`src/rtl/fwft_stream_reader_if.sv`:
```
// Bundle of the FWFT FIFO read port and the outgoing valid/ready stream.
// No storage or latency of its own; it only carries signals.
// Backpressure travels on m_ready (stream) and is turned into fifo_rd_en by the reader.
interface fwft_stream_reader_if #(
  parameter int DATA_WIDTH = 32
);
  logic [DATA_WIDTH-1:0] fifo_dout;
  logic                  fifo_empty;
  logic                  fifo_rd_en;
  logic [DATA_WIDTH-1:0] m_data;
  logic                  m_valid;
  logic                  m_ready;

  // Reader side: consumes the FIFO, sources the stream.
  modport master (
    input  fifo_dout,
    input  fifo_empty,
    input  m_ready,
    output fifo_rd_en,
    output m_data,
    output m_valid
  );

  // Environment side: owns the FIFO and the stream sink.
  modport slave (
    output fifo_dout,
    output fifo_empty,
    output m_ready,
    input  fifo_rd_en,
    input  m_data,
    input  m_valid
  );
endinterface

```
`src/rtl/fwft_stream_reader.sv`:
```
// Drains a show-ahead FIFO into a registered valid/ready stream via output + skid register.
// Latency: one cycle from pop to m_data/m_valid when the output register is free.
// Backpressure: m_ready low stops draining; the skid absorbs the in-flight pop, then popping stops at 2 words.
module fwft_stream_reader #(
  parameter int DATA_WIDTH = 32,
  parameter int CNT_WIDTH  = 16
) (
  input  logic                 clk,
  input  logic                 arst_n,
  fwft_stream_reader_if.master bus,
  output logic [1:0]           occupancy,
  output logic [CNT_WIDTH-1:0] xfer_cnt
);

  typedef enum logic [1:0] {
    EMPTY = 2'd0,
    ONE   = 2'd1,
    TWO   = 2'd2
  } state_t;

  state_t                state;
  state_t                state_nxt;
  logic [DATA_WIDTH-1:0] skid;
  logic [DATA_WIDTH-1:0] skid_nxt;
  logic [DATA_WIDTH-1:0] data_nxt;
  logic                  pop;
  logic                  drain;

  // Pop decision uses only registered state and the FIFO flag, so m_ready
  // never reaches fifo_rd_en combinationally; reset forces it low.
  assign pop            = !bus.fifo_empty && (state != TWO) && arst_n;
  assign bus.fifo_rd_en = pop;
  assign drain          = bus.m_valid && bus.m_ready;
  assign occupancy      = state;

  // Next-state and buffer steering: the head word always sits in m_data,
  // the second word (if any) in skid.
  always_comb begin
    state_nxt = state;
    data_nxt  = bus.m_data;
    skid_nxt  = skid;
    case (state)
      EMPTY: begin
        if (pop) begin
          state_nxt = ONE;
          data_nxt  = bus.fifo_dout;
        end
      end
      ONE: begin
        if (pop && drain) begin
          data_nxt = bus.fifo_dout;
        end else if (pop) begin
          state_nxt = TWO;
          skid_nxt  = bus.fifo_dout;
        end else if (drain) begin
          state_nxt = EMPTY;
        end
      end
      TWO: begin
        if (drain) begin
          state_nxt = ONE;
          data_nxt  = skid;
        end
      end
      default: begin
        state_nxt = EMPTY;
      end
    endcase
  end

  // State, data registers and transfer counter; m_valid is registered
  // alongside the state so it always equals state != EMPTY.
  always_ff @(posedge clk) begin
    if (!arst_n) begin
      state      <= EMPTY;
      bus.m_data <= '0;
      skid       <= '0;
      bus.m_valid <= 1'b0;
      xfer_cnt   <= '0;
    end else begin
      state       <= state_nxt;
      bus.m_data  <= data_nxt;
      skid        <= skid_nxt;
      bus.m_valid <= (state_nxt != EMPTY);
      if (drain) begin
        xfer_cnt <= xfer_cnt + CNT_WIDTH'(1);
      end
    end
  end

endmodule

```
`src/flat_wrapper.sv`:
```
// flat-port wrapper written by rule: the top's interface ports become plain ports
module fwft_stream_reader_flat 
#(
  parameter int DATA_WIDTH = 32,
  parameter int CNT_WIDTH  = 16
)
  (clk, arst_n, occupancy, xfer_cnt, bus_fifo_dout, bus_fifo_empty, bus_m_ready, bus_fifo_rd_en, bus_m_data, bus_m_valid);
  fwft_stream_reader_if #(.DATA_WIDTH(DATA_WIDTH)) bus_i ();
  input  logic clk;
  input  logic arst_n;
  output logic [1:0] occupancy;
  output logic [CNT_WIDTH-1:0] xfer_cnt;
  input wire logic [$bits(bus_i.fifo_dout)-1:0] bus_fifo_dout;
  input wire logic [$bits(bus_i.fifo_empty)-1:0] bus_fifo_empty;
  input wire logic [$bits(bus_i.m_ready)-1:0] bus_m_ready;
  output wire logic [$bits(bus_i.fifo_rd_en)-1:0] bus_fifo_rd_en;
  output wire logic [$bits(bus_i.m_data)-1:0] bus_m_data;
  output wire logic [$bits(bus_i.m_valid)-1:0] bus_m_valid;
  assign bus_i.fifo_dout = bus_fifo_dout;
  assign bus_i.fifo_empty = bus_fifo_empty;
  assign bus_i.m_ready = bus_m_ready;
  assign bus_fifo_rd_en = bus_i.fifo_rd_en;
  assign bus_m_data = bus_i.m_data;
  assign bus_m_valid = bus_i.m_valid;
  fwft_stream_reader #(.DATA_WIDTH(DATA_WIDTH), .CNT_WIDTH(CNT_WIDTH)) u_core (.clk(clk), .arst_n(arst_n), .bus(bus_i), .occupancy(occupancy), .xfer_cnt(xfer_cnt));
endmodule
```
`config.mk`:
```
export PLATFORM = ihp-sg13g2
export DESIGN_NAME = fwft_stream_reader_flat
export DESIGN_NICKNAME = d
export VERILOG_FILES = /design/src/rtl/fwft_stream_reader_if.sv /design/src/rtl/fwft_stream_reader.sv /design/src/flat_wrapper.sv
export SDC_FILE = /design/constraint.sdc
export NUM_CORES = 1
export LEC_CHECK = 0
export BUFFER_PORTS_ARGS = -buffer_cell sg13g2_buf_2
export CAP_MARGIN = 20
export CORE_MARGIN = 18
export CORE_UTILIZATION = 30
export CTS_BUF_LIST = sg13g2_buf_4
export DETAILED_ROUTE_END_ITERATION = 8
export SLEW_MARGIN = 20
export SYNTH_ARGS = -nofsm -noshare
export SYNTH_HDL_FRONTEND = slang
export SYNTH_SLANG_ARGS = --single-unit
```
`constraint.sdc`:
```
create_clock -name clk -period 1 [get_ports clk]
set_input_delay 0 -clock clk [delete_from_list [all_inputs] [get_ports clk]]
set_output_delay 0 -clock clk [all_outputs]
set_load 0.05 [all_outputs]
```
After elaboration in Yosys (flattened, before gate mapping)
Index checks and enable logic that the tools add are counted.

storage, ports and cells
  register bits = 83
  input bits = 36
  output and inout bits = 52
  logic and storage cells = 33

operators by class
  add/sub/neg operators = 1
  equal/unequal tests = 6
  mux-type cells = 10
  bitwise gates (word level) = 1
  reductions and logical operators = 10

operators with widths
  kind                                                                     number
  32-bit two-way mux                                                       3
  32-bit one-hot mux with 3 select lines                                   1
  16-bit by 1-bit adder with 16-bit output, second input constant          1
  2-bit two-way mux                                                        5
  2-bit by 1-bit inequality test with 1-bit output, second input constant  3
  2-bit one-hot mux with 3 select lines                                    1
  1-bit logical AND                                                        4
  4-bit AND reduction                                                      1
  3-bit AND reduction                                                      1
  3-bit nonzero test                                                       1
  2-bit by 1-bit equality test with 1-bit output, second input constant    1
  2-bit equality test, second input constant                               1
  2-bit logical NOT                                                        1
  2-bit inequality test, second input constant                             1
  2-bit nonzero test                                                       1
  1-bit logical NOT                                                        1
  1-bit inverter                                                           1

Depth between registers and ports, before layout
Gate-level depths: netlist of run 1.

  depth in word-level cells = 7
  gate-level depth with buffers = 8
  mapped depth without buffers = 4

Worst setup path before layout of run 1
OpenSTA, ideal clock, no wires.

  path kind = register to register
  start point = reg u_core.state[1] (netlist: u_core.occupancy[1])
  end point = reg, netlist name u_core.bus.m_data[24]
  library setup time = 0.127 ns
  arrival = 1.048 ns
  data required time = 0.873 ns
  slack = -0.175 ns
  cell stages (with the launch flop) = 8
  path buffers = 3
  period minus slack after synthesis = 1.175 ns
  cell sequence = dfrbpq_1 -> nor2b_1 -> a22oi_1 -> buf_1 -> and2_1 -> buf_2 -> buf_4 -> o21ai_1

between the ends
  word-level cells in the longest chain between the ends = 6
  elaborated cells on any way between the ends = 13
  classes of those cells = eq/ne: 6; mux: 1; reduce/logical: 6

RTL lines
  element                                                     line                      RTL
  start: declaration                                          fwft_stream_reader.sv:21  state_t state;
  start signal: assignment                                    fwft_stream_reader.sv:81  state <= state_nxt;
  2-bit inequality test                                       fwft_stream_reader.sv:31  assign pop = !bus.fifo_empty && (state != TWO) && arst_n;
  1-bit logical AND (2 in a row)                              fwft_stream_reader.sv:31
  1-bit logical AND                                           fwft_stream_reader.sv:50  if (pop && drain) begin
  2-bit by 1-bit inequality test with 1-bit output (no line)  n/a
  4-bit AND reduction (no line)                               n/a

Several ways; a longest one is shown, not always the timed one.
A chain may end at the register's enable or synchronous reset.

Worst setup path in the final report of run 1
  start point = reg, netlist name u_core.bus.m_valid
  end point = reg u_core.xfer_cnt[11]

between the ends
  word-level cells in the longest chain between the ends = 1

RTL lines
  element                 line                      RTL
  1-bit logical AND       fwft_stream_reader.sv:33  assign drain = bus.m_valid && bus.m_ready;
  end signal: assignment  fwft_stream_reader.sv:86  xfer_cnt <= xfer_cnt + CNT_WIDTH'(1);
  end: declaration        fwft_stream_reader.sv:12  output logic [CNT_WIDTH-1:0] xfer_cnt

No other way between the ends.

==> metrics, run 1 <==
CP endpoint kind flip-flop; vias in the first global route about 3700; top post-synthesis cells by area dfrbpq_1, mux2_1, nand4_1, and2_1, o21ai_1; worst hold path type in2reg; area leader, netlist dfrbpq_1; Post-synth top cells dfrbpq_1, mux2_1, nand2_1, nand4_1, and2_1; clk sinks a little over 80; Slew Viols, Final 0; DR pass1 iterations 4; sequential area share after synthesis a little over half; failing checks max-fanout violations, negative setup slack; Slew headroom around 92%; top-count cell post-synth dfrbpq_1; CTS root buf buf_4; DRT antenna net count 0; hold depth 4; crit path kind reg2reg; Sum Neg Setup Slack -839 ps; DRT Wirelength approximately 16000 um; startpoint types flip-flop; first-pass GRT wire length ~25000 um; die width approximately 200 um; clock network power share 20.4%; setup ws final -42.4 ps; Vias/cell between 5 and 6; skew final ~12 ps; Core ar. between 20000 and 25000 um^2; Die Footprint roughly 38000 um^2; Post-Place Worst Slack -58.4 ps; R2R depth 7; post-DR wirelength/cell between 20 and 25 um; Port Buffer Count between 80 and 90; worst-path maximum fanout 7; Max IR drop VDD 7.44 mV; NetSw 1.36 mW; cell area after synthesis roughly 7600 um^2; Slew @ Worst Pin roughly 200 ps; Syn Area/Cell around 19 um^2; Initial Util a little under a third; fillers 1507; Power per Cell Area 660 nW/um^2; CTS tree built; max-fanout violation count 1; initial antenna violation count 0; reg2reg setup slack -40 ps; Netlist cell types 27; area grow syn2layout 43.2%; post-DP HPWL about 12000 um; n_diodes 0; placed inst area 9430 um^2; RSZ-0062 raised after global routing true; Tapcells 0; status finished with violations; Final Core Density 44.2%; Residual DRC 0; H-tree levels 4; share of the synthesized area in the top cell type 53.7%; Yosys reg bits between 80 and 90; Yosys warning count 1; cell count after synthesis 393; clk slew on worst S/H paths approximately 50 ps; Design Area, Final 10900 um^2; DR vias between 3000 and 4000; CTS Buf Count 17; Worst Path Arrival between 1000 and 1500 ps; Final Hold Fails 0; Routability Congestion 0.509; I/O pin cnt 88; Placed Instances 600; fin cells around 680; Die H between 150 and 200 um; minimum clock period 1040 ps; initial drt markers ~150; Leak approximately 920 nW; Max Freq 959 MHz; largest net degree at the start of global routing 17; max_cap viols 0; Comb power frac 14.0%; Final nets about 700; # setup viols final 61; Overflow after GRT 0; Seq pwr share about two thirds; Power, Total slightly above 7 mW; Primary FF master, synth dfrbpq_1; Internal Dissipation roughly 5.8 mW; Placement Rows a little over 40; Global Route Usage Sum 5.72%; crit share post-route 104%; fraction of layout cells with a size suffix above 1 25.1%; Switching Fraction 18.9%; clock insertion delay at the later pin of the skew report between 300 and 400 ps; hold slack 63.3 ps; worst path required time approximately 1200 ps; CTS max path bufs 2
-- critical path, stage by stage, from the launching register on --
cell and delay [ps]:
dfrbpq_2 220, nand4_1 160, buf_1 120, buf_8 90, buf_4 70, nor4_2 100
xnor2_1 120, nor2_1 40
-- cells in the final DEF (no fill, tap or decap), drive strengths merged --
cell	instances
a21o	1
a21oi	2
a22oi	1
and2	36
and3	1
and4	1
buf	188
dfrbpq	83
dlygate4sd3	35
inv	17
mux2	65
nand2	40
nand2b	2
nand3	6
nand4	38
nor2	19
nor2b	2
nor3	2
nor4	6
o21ai	34
tiehi	83
xnor2	11
xor2	4
-- kinds of logic (layout without fill, tap and decap cells) --
family                    after synthesis  after routing  synth area share (%)
buffers and inverters                  38            240                  4.91
muxes                                  65             65                  15.6
other                                   1             83                0.0958
xor gates and xnor gates               15             15                  2.87
DFF                                    83             83                  53.7
and+or+nand+nor                       153            153                  18.3
AOI/OAI and AO/OA                      38             38                  4.62
-- what timing repair did --
action / 4_1_cts / 5_1_grt
hold buffers: 34 / 1
pin swaps: 32 / 29
endpoints found under the hold margin: 63 / 1
endpoints found under the setup margin: 67 / 73
gates resized for setup: 20 / 28
setup buffers: 6 / 7
-- registers in the layout, indices dropped and copies added, names as in the netlist --
register and count:
u_core.xfer_cnt 16, u_core.skid 32, u_core.bus.m_data 32, u_core.bus.m_valid 1, u_core.occupancy 2
-- area by class of cell --
type / count / area (um^2) / share of cell area [%]
Clock inverter: 13 / 70.8 / 0.652
Tie cell: 83 / 602 / 5.55
Timing Repair Buffer: 206 / 2590 / 23.9
Multi-Input combinational cell: 271 / 3220 / 29.6
Sequential cell: 83 / 4100 / 37.8
Clock buffer: 17 / 247 / 2.27
Inverter: 4 / 23.6 / 0.217
-- path summary, 6_finish.rpt --
path,start,endpoint
worst min-delay path,bus_fifo_empty,u_core.occupancy[0]
worst max-delay path,u_core.bus.m_valid,u_core.xfer_cnt[11]
worst max register to register,u_core.bus.m_valid,u_core.xfer_cnt[11]
worst min register to register,u_core.bus.m_data[26],u_core.bus.m_data[26]
-- routing by layer --
metal   vias up  wire length, um  global-route usage [%]
Metal5        -                0                       0
Metal4        0              310                       0
Metal3       67             6450                    8.60
Metal2     1536             9200                    15.0
Metal1     1918                -                       -
-- power by group through the flow --
stage	Clock (mW)	Sequential [mW]	Combinational (mW)
4_1_cts	1.53	4.69	0.946
2_1_floorplan	0	4.91	0.385
3_3_place_gp	0	4.75	0.809
6_report	1.46	4.70	1.01
3_5_place_dp	0	4.76	0.818
5_1_grt	1.65	4.70	1.08
Power figures use the tool's default switching activity.
==> run 2: changes to the inputs <==
--- a/config.mk
+++ b/config.mk
@@ -9,8 +9,9 @@
 export CAP_MARGIN = 20
 export CORE_MARGIN = 18
 export CORE_UTILIZATION = 30
-export CTS_BUF_LIST = sg13g2_buf_4
+export CTS_BUF_LIST = sg13g2_buf_8
 export DETAILED_ROUTE_END_ITERATION = 8
+export GPL_TIMING_DRIVEN = 0
 export SLEW_MARGIN = 20
 export SYNTH_ARGS = -nofsm -noshare
 export SYNTH_HDL_FRONTEND = slang
==> run 2 against run 1 <==
  * Combinational power barely moved
  * Critical path depth is the same
  * Fmax down 3.5%
  * The flow still finishes with violations (max-fanout violations, negative setup slack)
  * Sequential share of layout area up 0.37 points
  * Die area unchanged
  * Global-route usage up 0.40 points
  * Largest power group unchanged
  * Cell count is 2.2% lower
==> metrics, run 2 (synthesis gave the netlist of run 1 again) <==
worst path required time 1100 ps (-90 ps); Placement Rows 41 (unchanged); Multi-input gate area 3220 um^2 (about the same); CTS max path bufs 2 (unchanged); Port Buffer Count 86 (-1.1%); Die H 195 um (unchanged); initial antenna violation count 0 (unchanged); Sum Neg Setup Slack -4120 ps (-3280 ps); skew final 7.63 ps (-4.74 ps); most frequent cells in the layout buf_2, tiehi, dfrbpq_1; Max Freq 926 MHz (-3.5%); post-DR wirelength/cell 26.2 um (+11%); reg2reg setup slack -80 ps (-40 ps); R2R depth 7 (unchanged); DRT Wirelength 17300 um (+8.7%); clk slew on worst S/H paths 30 ps (-20 ps); Leak 930 nW (+1.3%); CTS tree built; fillers 1502 (-0.33%); DR pass1 iterations 4 (unchanged); Max IR drop VDD 16.2 mV (+120%); hold depth 4 (unchanged); CTS hold repair buffers 0 (-100%); setup ws final -80.0 ps (-37.6 ps); largest net degree at the start of global routing 17 (unchanged); DR vias 3487 (-0.97%); Overflow after GRT 0 (unchanged); Worst R2R End u_core.bus.m_data[9]; crit path kind reg2reg; startpoint types flip-flop; Slew @ Worst Pin 221 ps (+22.8 ps); DRT antenna net count 0 (unchanged); CP endpoint kind flip-flop; clk sinks 83 (unchanged); Design Area, Final 10700 um^2 (-0.97%); Hold Path Origin arst_n; Global Route Usage Sum 6.13% (+0.40 points); Final Hold Fails 0 (unchanged); Slew Viols, Final 0 (unchanged); status finished with violations; Power per Cell Area 735 nW/um^2 (+11%); CTS root buf buf_8; Final nets 687 (-2.1%); worst hold path type in2reg; I/O pin cnt 88 (unchanged); Residual DRC 0 (unchanged); Slew headroom 91.2% (-0.91 points); r2r startpoint u_core.bus.m_valid; CTS Buf Count 17 (unchanged); Die Footprint 38000 um^2 (unchanged); fraction of layout cells with a size suffix above 1 28.9% (+3.7 points); die width 195 um (unchanged); Vias/cell 5.27 (+1.3%); placed inst area 9270 um^2 (-1.7%); Core ar. 24500 um^2 (unchanged); Hold Path End u_core.xfer_cnt[15]; Initial Util 30.9% (unchanged); worst-path maximum fanout 8 (+1); Reg area 4100 um^2 (unchanged); Routability Congestion 0.503 (-1.4%); failing checks max-fanout violations, negative setup slack; H-tree levels 4 (unchanged); post-DP HPWL 13200 um (+10%); minimum clock period 1080 ps (+37.6 ps); crit share post-route 108% (+3.8 points); hold slack 35.2 ps (-28.1 ps); # setup viols final 69 (+13%); Worst Path Arrival 1180 ps (-50 ps); initial drt markers 204 (+34%); Tapcells 0 (unchanged); vias in the first global route 3736 (-0.11%); RSZ-0062 raised after global routing true; n_diodes 0 (unchanged); first-pass GRT wire length 26300 um (+5.3%); clock insertion delay at the later pin of the skew report 230 ps (-80 ps); Final Core Density 43.8% (-0.43 points); max_cap viols 0 (unchanged); max-fanout violation count 1 (unchanged); most common cell after layout, fill and taps aside buf_2; biggest regs u_core.bus.m_data x32, u_core.skid x32, u_core.xfer_cnt x16; area grow syn2layout 41.8%
## run 2: area by class of cell
type                       instances  share of cell area (%)
buffer                            33                    4.76
timing repair buffer             158                    16.9
multi-input combinational        271                    30.0
inverter                           4                   0.220
clock inverter                    13                   0.659
clock buffer                      17                    3.73
sequential                        83                    38.1
tie                               83                    5.61
## run 2: report_power, final
| group | internal (mW) | total [mW] | switching, mW |
|---|---|---|---|
| sequential | 4.67 | 4.71 | 0.0467 |
| clock | 1.28 | 2.20 | 0.922 |
| combinational | 0.461 | 0.983 | 0.521 |
## run 2: worst max-delay path: stages (launching register included)
cell and delay, ps:
dfrbpq_2 190, and2_2 100, a22oi_1 110, buf_4 150, buf_2 100, buf_4 110, nand4_1 120, o21ai_1 60
## run 2: metrics by stage
stage / instances / total power, mW / setup slack, ps
2_1_floorplan: 475 / 5.29 / -25.5
3_3_place_gp: 561 / 5.52 / -92.5
3_5_place_dp: 591 / 5.57 / -402
4_1_cts: 644 / 7.90 / -88.5
5_1_grt: 662 / 8.16 / -165
6_report: 662 / 7.89 / -80.0
## run 2: worst max path at each step
stage	slack, ps	startpoint	to	depth (start not counted)
after CTS	-90	u_core.bus.m_valid	u_core.bus.m_data[9]	8
after global placement	-90	u_core.bus.m_valid	u_core.bus.m_data[7]	6
after detailed placement	-400	arst_n	u_core.skid[5]	9
after floorplan	-30	u_core.bus.m_valid	u_core.skid[10]	6
final	-80	u_core.bus.m_valid	u_core.bus.m_data[9]	7
after global routing	-160	u_core.bus.m_valid	u_core.bus.m_data[18]	8
## run 2: timing repair
action,4_1_cts,5_1_grt
gates resized for setup,67,34
setup buffers,23,21
pin swaps,31,35
endpoints found under the setup margin,68,70
## run 2: metal layers
metal | vias to the layer above | wire (um) | GRT usage, %
Metal3 | 49 | 7250 | 9.59
Metal2 | 1552 | 9790 | 15.6
Metal1 | 1886 | - | -
Metal4 | 0 | 291 | 0.0232
Metal5 | - | 0 | 0
==> run 3: changes to the inputs <==
--- a/config.mk
+++ b/config.mk
@@ -5,12 +5,12 @@
 export SDC_FILE = /design/constraint.sdc
 export NUM_CORES = 1
 export LEC_CHECK = 0
-export BUFFER_PORTS_ARGS = -buffer_cell sg13g2_buf_2
 export CAP_MARGIN = 20
 export CORE_MARGIN = 18
 export CORE_UTILIZATION = 30
 export CTS_BUF_LIST = sg13g2_buf_8
 export DETAILED_ROUTE_END_ITERATION = 8
+export DONT_BUFFER_PORTS = 1
 export GPL_TIMING_DRIVEN = 0
 export SLEW_MARGIN = 20
 export SYNTH_ARGS = -nofsm -noshare
==> run 3 against run 2 <==
  * The run still ends with max-fanout violations, negative setup slack unresolved
  * Sequential power increased by 4%
  * Sequential share of layout area increased by 0.73 points
  * First-iteration DRC count decreased by 23%
  * Flip-flop and latch count unchanged
  * Die area unchanged
  * Hold slack got worse by 21 ps
==> metrics, run 3 (synthesis gave the netlist of run 1 again) <==
status finished with violations; failing checks max-fanout violations, negative setup slack; Core ar. 24500 um^2 (unchanged); fraction of layout cells with a size suffix above 1 14.9% (-14 points); Slew Viols, Final 0 (unchanged); reg2reg setup slack -210 ps (-130 ps); n_diodes 0 (unchanged); DR pass1 iterations 4 (unchanged); Die Footprint 38000 um^2 (unchanged); Multi-input gate area 3150 um^2 (-2.1%); crit path kind reg2reg; Global Route Usage Sum 5.95% (-0.17 points); RSZ-0062 raised after global routing true; Max Freq 825 MHz (-11%); Post-Place Worst Slack -453 ps (-50.3 ps); post-DP HPWL 13000 um (-1.7%); crit share post-route 121% (+13 points); Final Core Density 42.9% (-0.82 points); CTS max path bufs 2 (unchanged); Overflow after GRT 0 (unchanged); biggest regs u_core.bus.m_data x32, u_core.skid x32, u_core.xfer_cnt x16; Slew headroom 89.0% (-2.2 points); area grow syn2layout 39.2%; Vias/cell 5.58 (+5.8%); post-DR wirelength/cell 28.2 um (+7.7%); Residual DRC 0 (unchanged); Final nets 621 (-9.6%); Max IR drop VDD 14.0 mV (-14%); DRT Wirelength 16800 um (-3.0%); clk sinks 83 (unchanged); CTS root buf buf_8; CP endpoint kind flip-flop; minimum clock period 1210 ps (+132 ps); Hold Path Origin bus_fifo_dout[19]; crit path capture u_core.bus.m_data[0]; Placement Rows 41 (unchanged); worst hold path type in2reg; startpoint types flip-flop; Reg area 4100 um^2 (unchanged); most frequent cells in the layout tiehi, dfrbpq_1, mux2_1; # setup viols final 74 (+7.2%); Worst Path Arrival 1310 ps (+130 ps); worst-path maximum fanout 8 (unchanged); Port Buffer Count 0 (-100%); most used cell, CP buf_16; DR vias 3323 (-4.7%); CP Cell Sequence nor2b_2 > a22oi_1 > buf_4 > and2_1 > buf_8 > buf_16 > buf_16 > o21ai_1; R2R depth 8 (+1); worst path required time 1100 ps (about the same); Worst R2R End u_core.bus.m_data[0]; slowest CP cell dfrbpq_2; clock insertion delay at the later pin of the skew report 230 ps (about the same); Slew @ Worst Pin 277 ps (+55.5 ps); first-pass GRT wire length 25400 um (-3.4%); skew final 2.73 ps (-4.90 ps); max incr delay on CP 310 ps (+120 ps); CTS Buf Count 17 (unchanged); DRT antenna net count 0 (unchanged); Initial Util 30.9% (unchanged); CTS tree built; H-tree levels 4 (unchanged); Die H 195 um (unchanged); Routability Congestion 0.494 (-1.8%); Power per Cell Area 752 nW/um^2 (+2.3%); max-fanout violation count 1 (unchanged); clk slew on worst S/H paths 30 ps (about the same); r2r startpoint u_core.occupancy[1]; Tapcells 0 (unchanged); initial antenna violation count 0 (unchanged); most common cell after layout, fill and taps aside tiehi; largest net degree at the start of global routing 17 (unchanged); fillers 1475 (-1.8%); setup ws final -212 ps (-132 ps); die width 195 um (unchanged); Final Hold Fails 0 (unchanged); Leak 951 nW (+2.3%); Setup crit start u_core.occupancy[1]; initial drt markers 158 (-23%); max_cap viols 0 (unchanged); I/O pin cnt 88 (unchanged); vias in the first global route 3491 (-6.6%)
## run 3: area by class of cell
cell class | count | share of cell area [%]
Timing Repair Buffer | 91 | 15.2
Clock inverter | 13 | 0.671
Clock buffer | 17 | 3.80
Sequential cell | 83 | 38.9
Multi-Input combinational cell | 271 | 29.9
Buffer | 34 | 5.66
Tie cell | 83 | 5.71
Inverter | 4 | 0.224
## run 3: stage by stage
stage | std cells | instance area, um^2 | setup TNS [ps] | power [mW] | hold WS (ps)
finish | 596 | 10500 | -10900 | 7.93 | 14.2
global route | 596 | 10500 | -15220 | 8.20 | 5.12
CTS | 581 | 10100 | -10980 | 7.92 | 0.262
global placement | 475 | 8270 | -10840 | 5.40 | 176
floorplan | 475 | 8270 | -1430 | 5.29 | 163
detailed placement | 505 | 8490 | -24950 | 5.45 | 184
## run 3: worst min path at each step
| stage | endpoint | slack (ps) | cells after the start |
|---|---|---|---|
| final | u_core.bus.m_data[19] | 10 | 3 |
| after global routing | u_core.bus.m_data[19] | 5 | 3 |
| after CTS | u_core.bus.m_data[23] | 0.3 | 3 |
| after detailed placement | u_core.bus.m_valid | 180 | 2 |
| after global placement | u_core.occupancy[0] | 180 | 3 |
| after floorplan | u_core.occupancy[0] | 160 | 3 |
## run 3: timing repair
item                                    4_1_cts  5_1_grt
endpoints found under the setup margin       75       78
resized for setup                            68       27
setup buffers                                12       14
hold buffers                                 34        1
pin swaps                                    21       22
hold endpoints to repair                     62        1
## run 3: worst max-delay path, delay by kind of cell (launching register included)
family                 cells  cell delay [ps]
buffers and inverters      4              350
flip-flops                 1              310
AND/OR/NAND/NOR            2              260
AO/OA/AOI/OAI              2              160
## run 3: per-layer routing
metal / up-vias / global-route usage (%) / part of all wire [%] / wire length [um]
Metal5: - / 0 / 0 / 0
Metal4: 0 / 0 / 0.77 / 129
Metal3: 39 / 9.51 / 44 / 7370
Metal2: 1525 / 14.9 / 55 / 9310
Metal1: 1759 / - / - / -
## run 3: power breakdown
group          switching (mW)  internal [mW]
sequential              0.231           4.67
combinational           0.326          0.502
clock                   0.924           1.28
total                    1.48           6.45
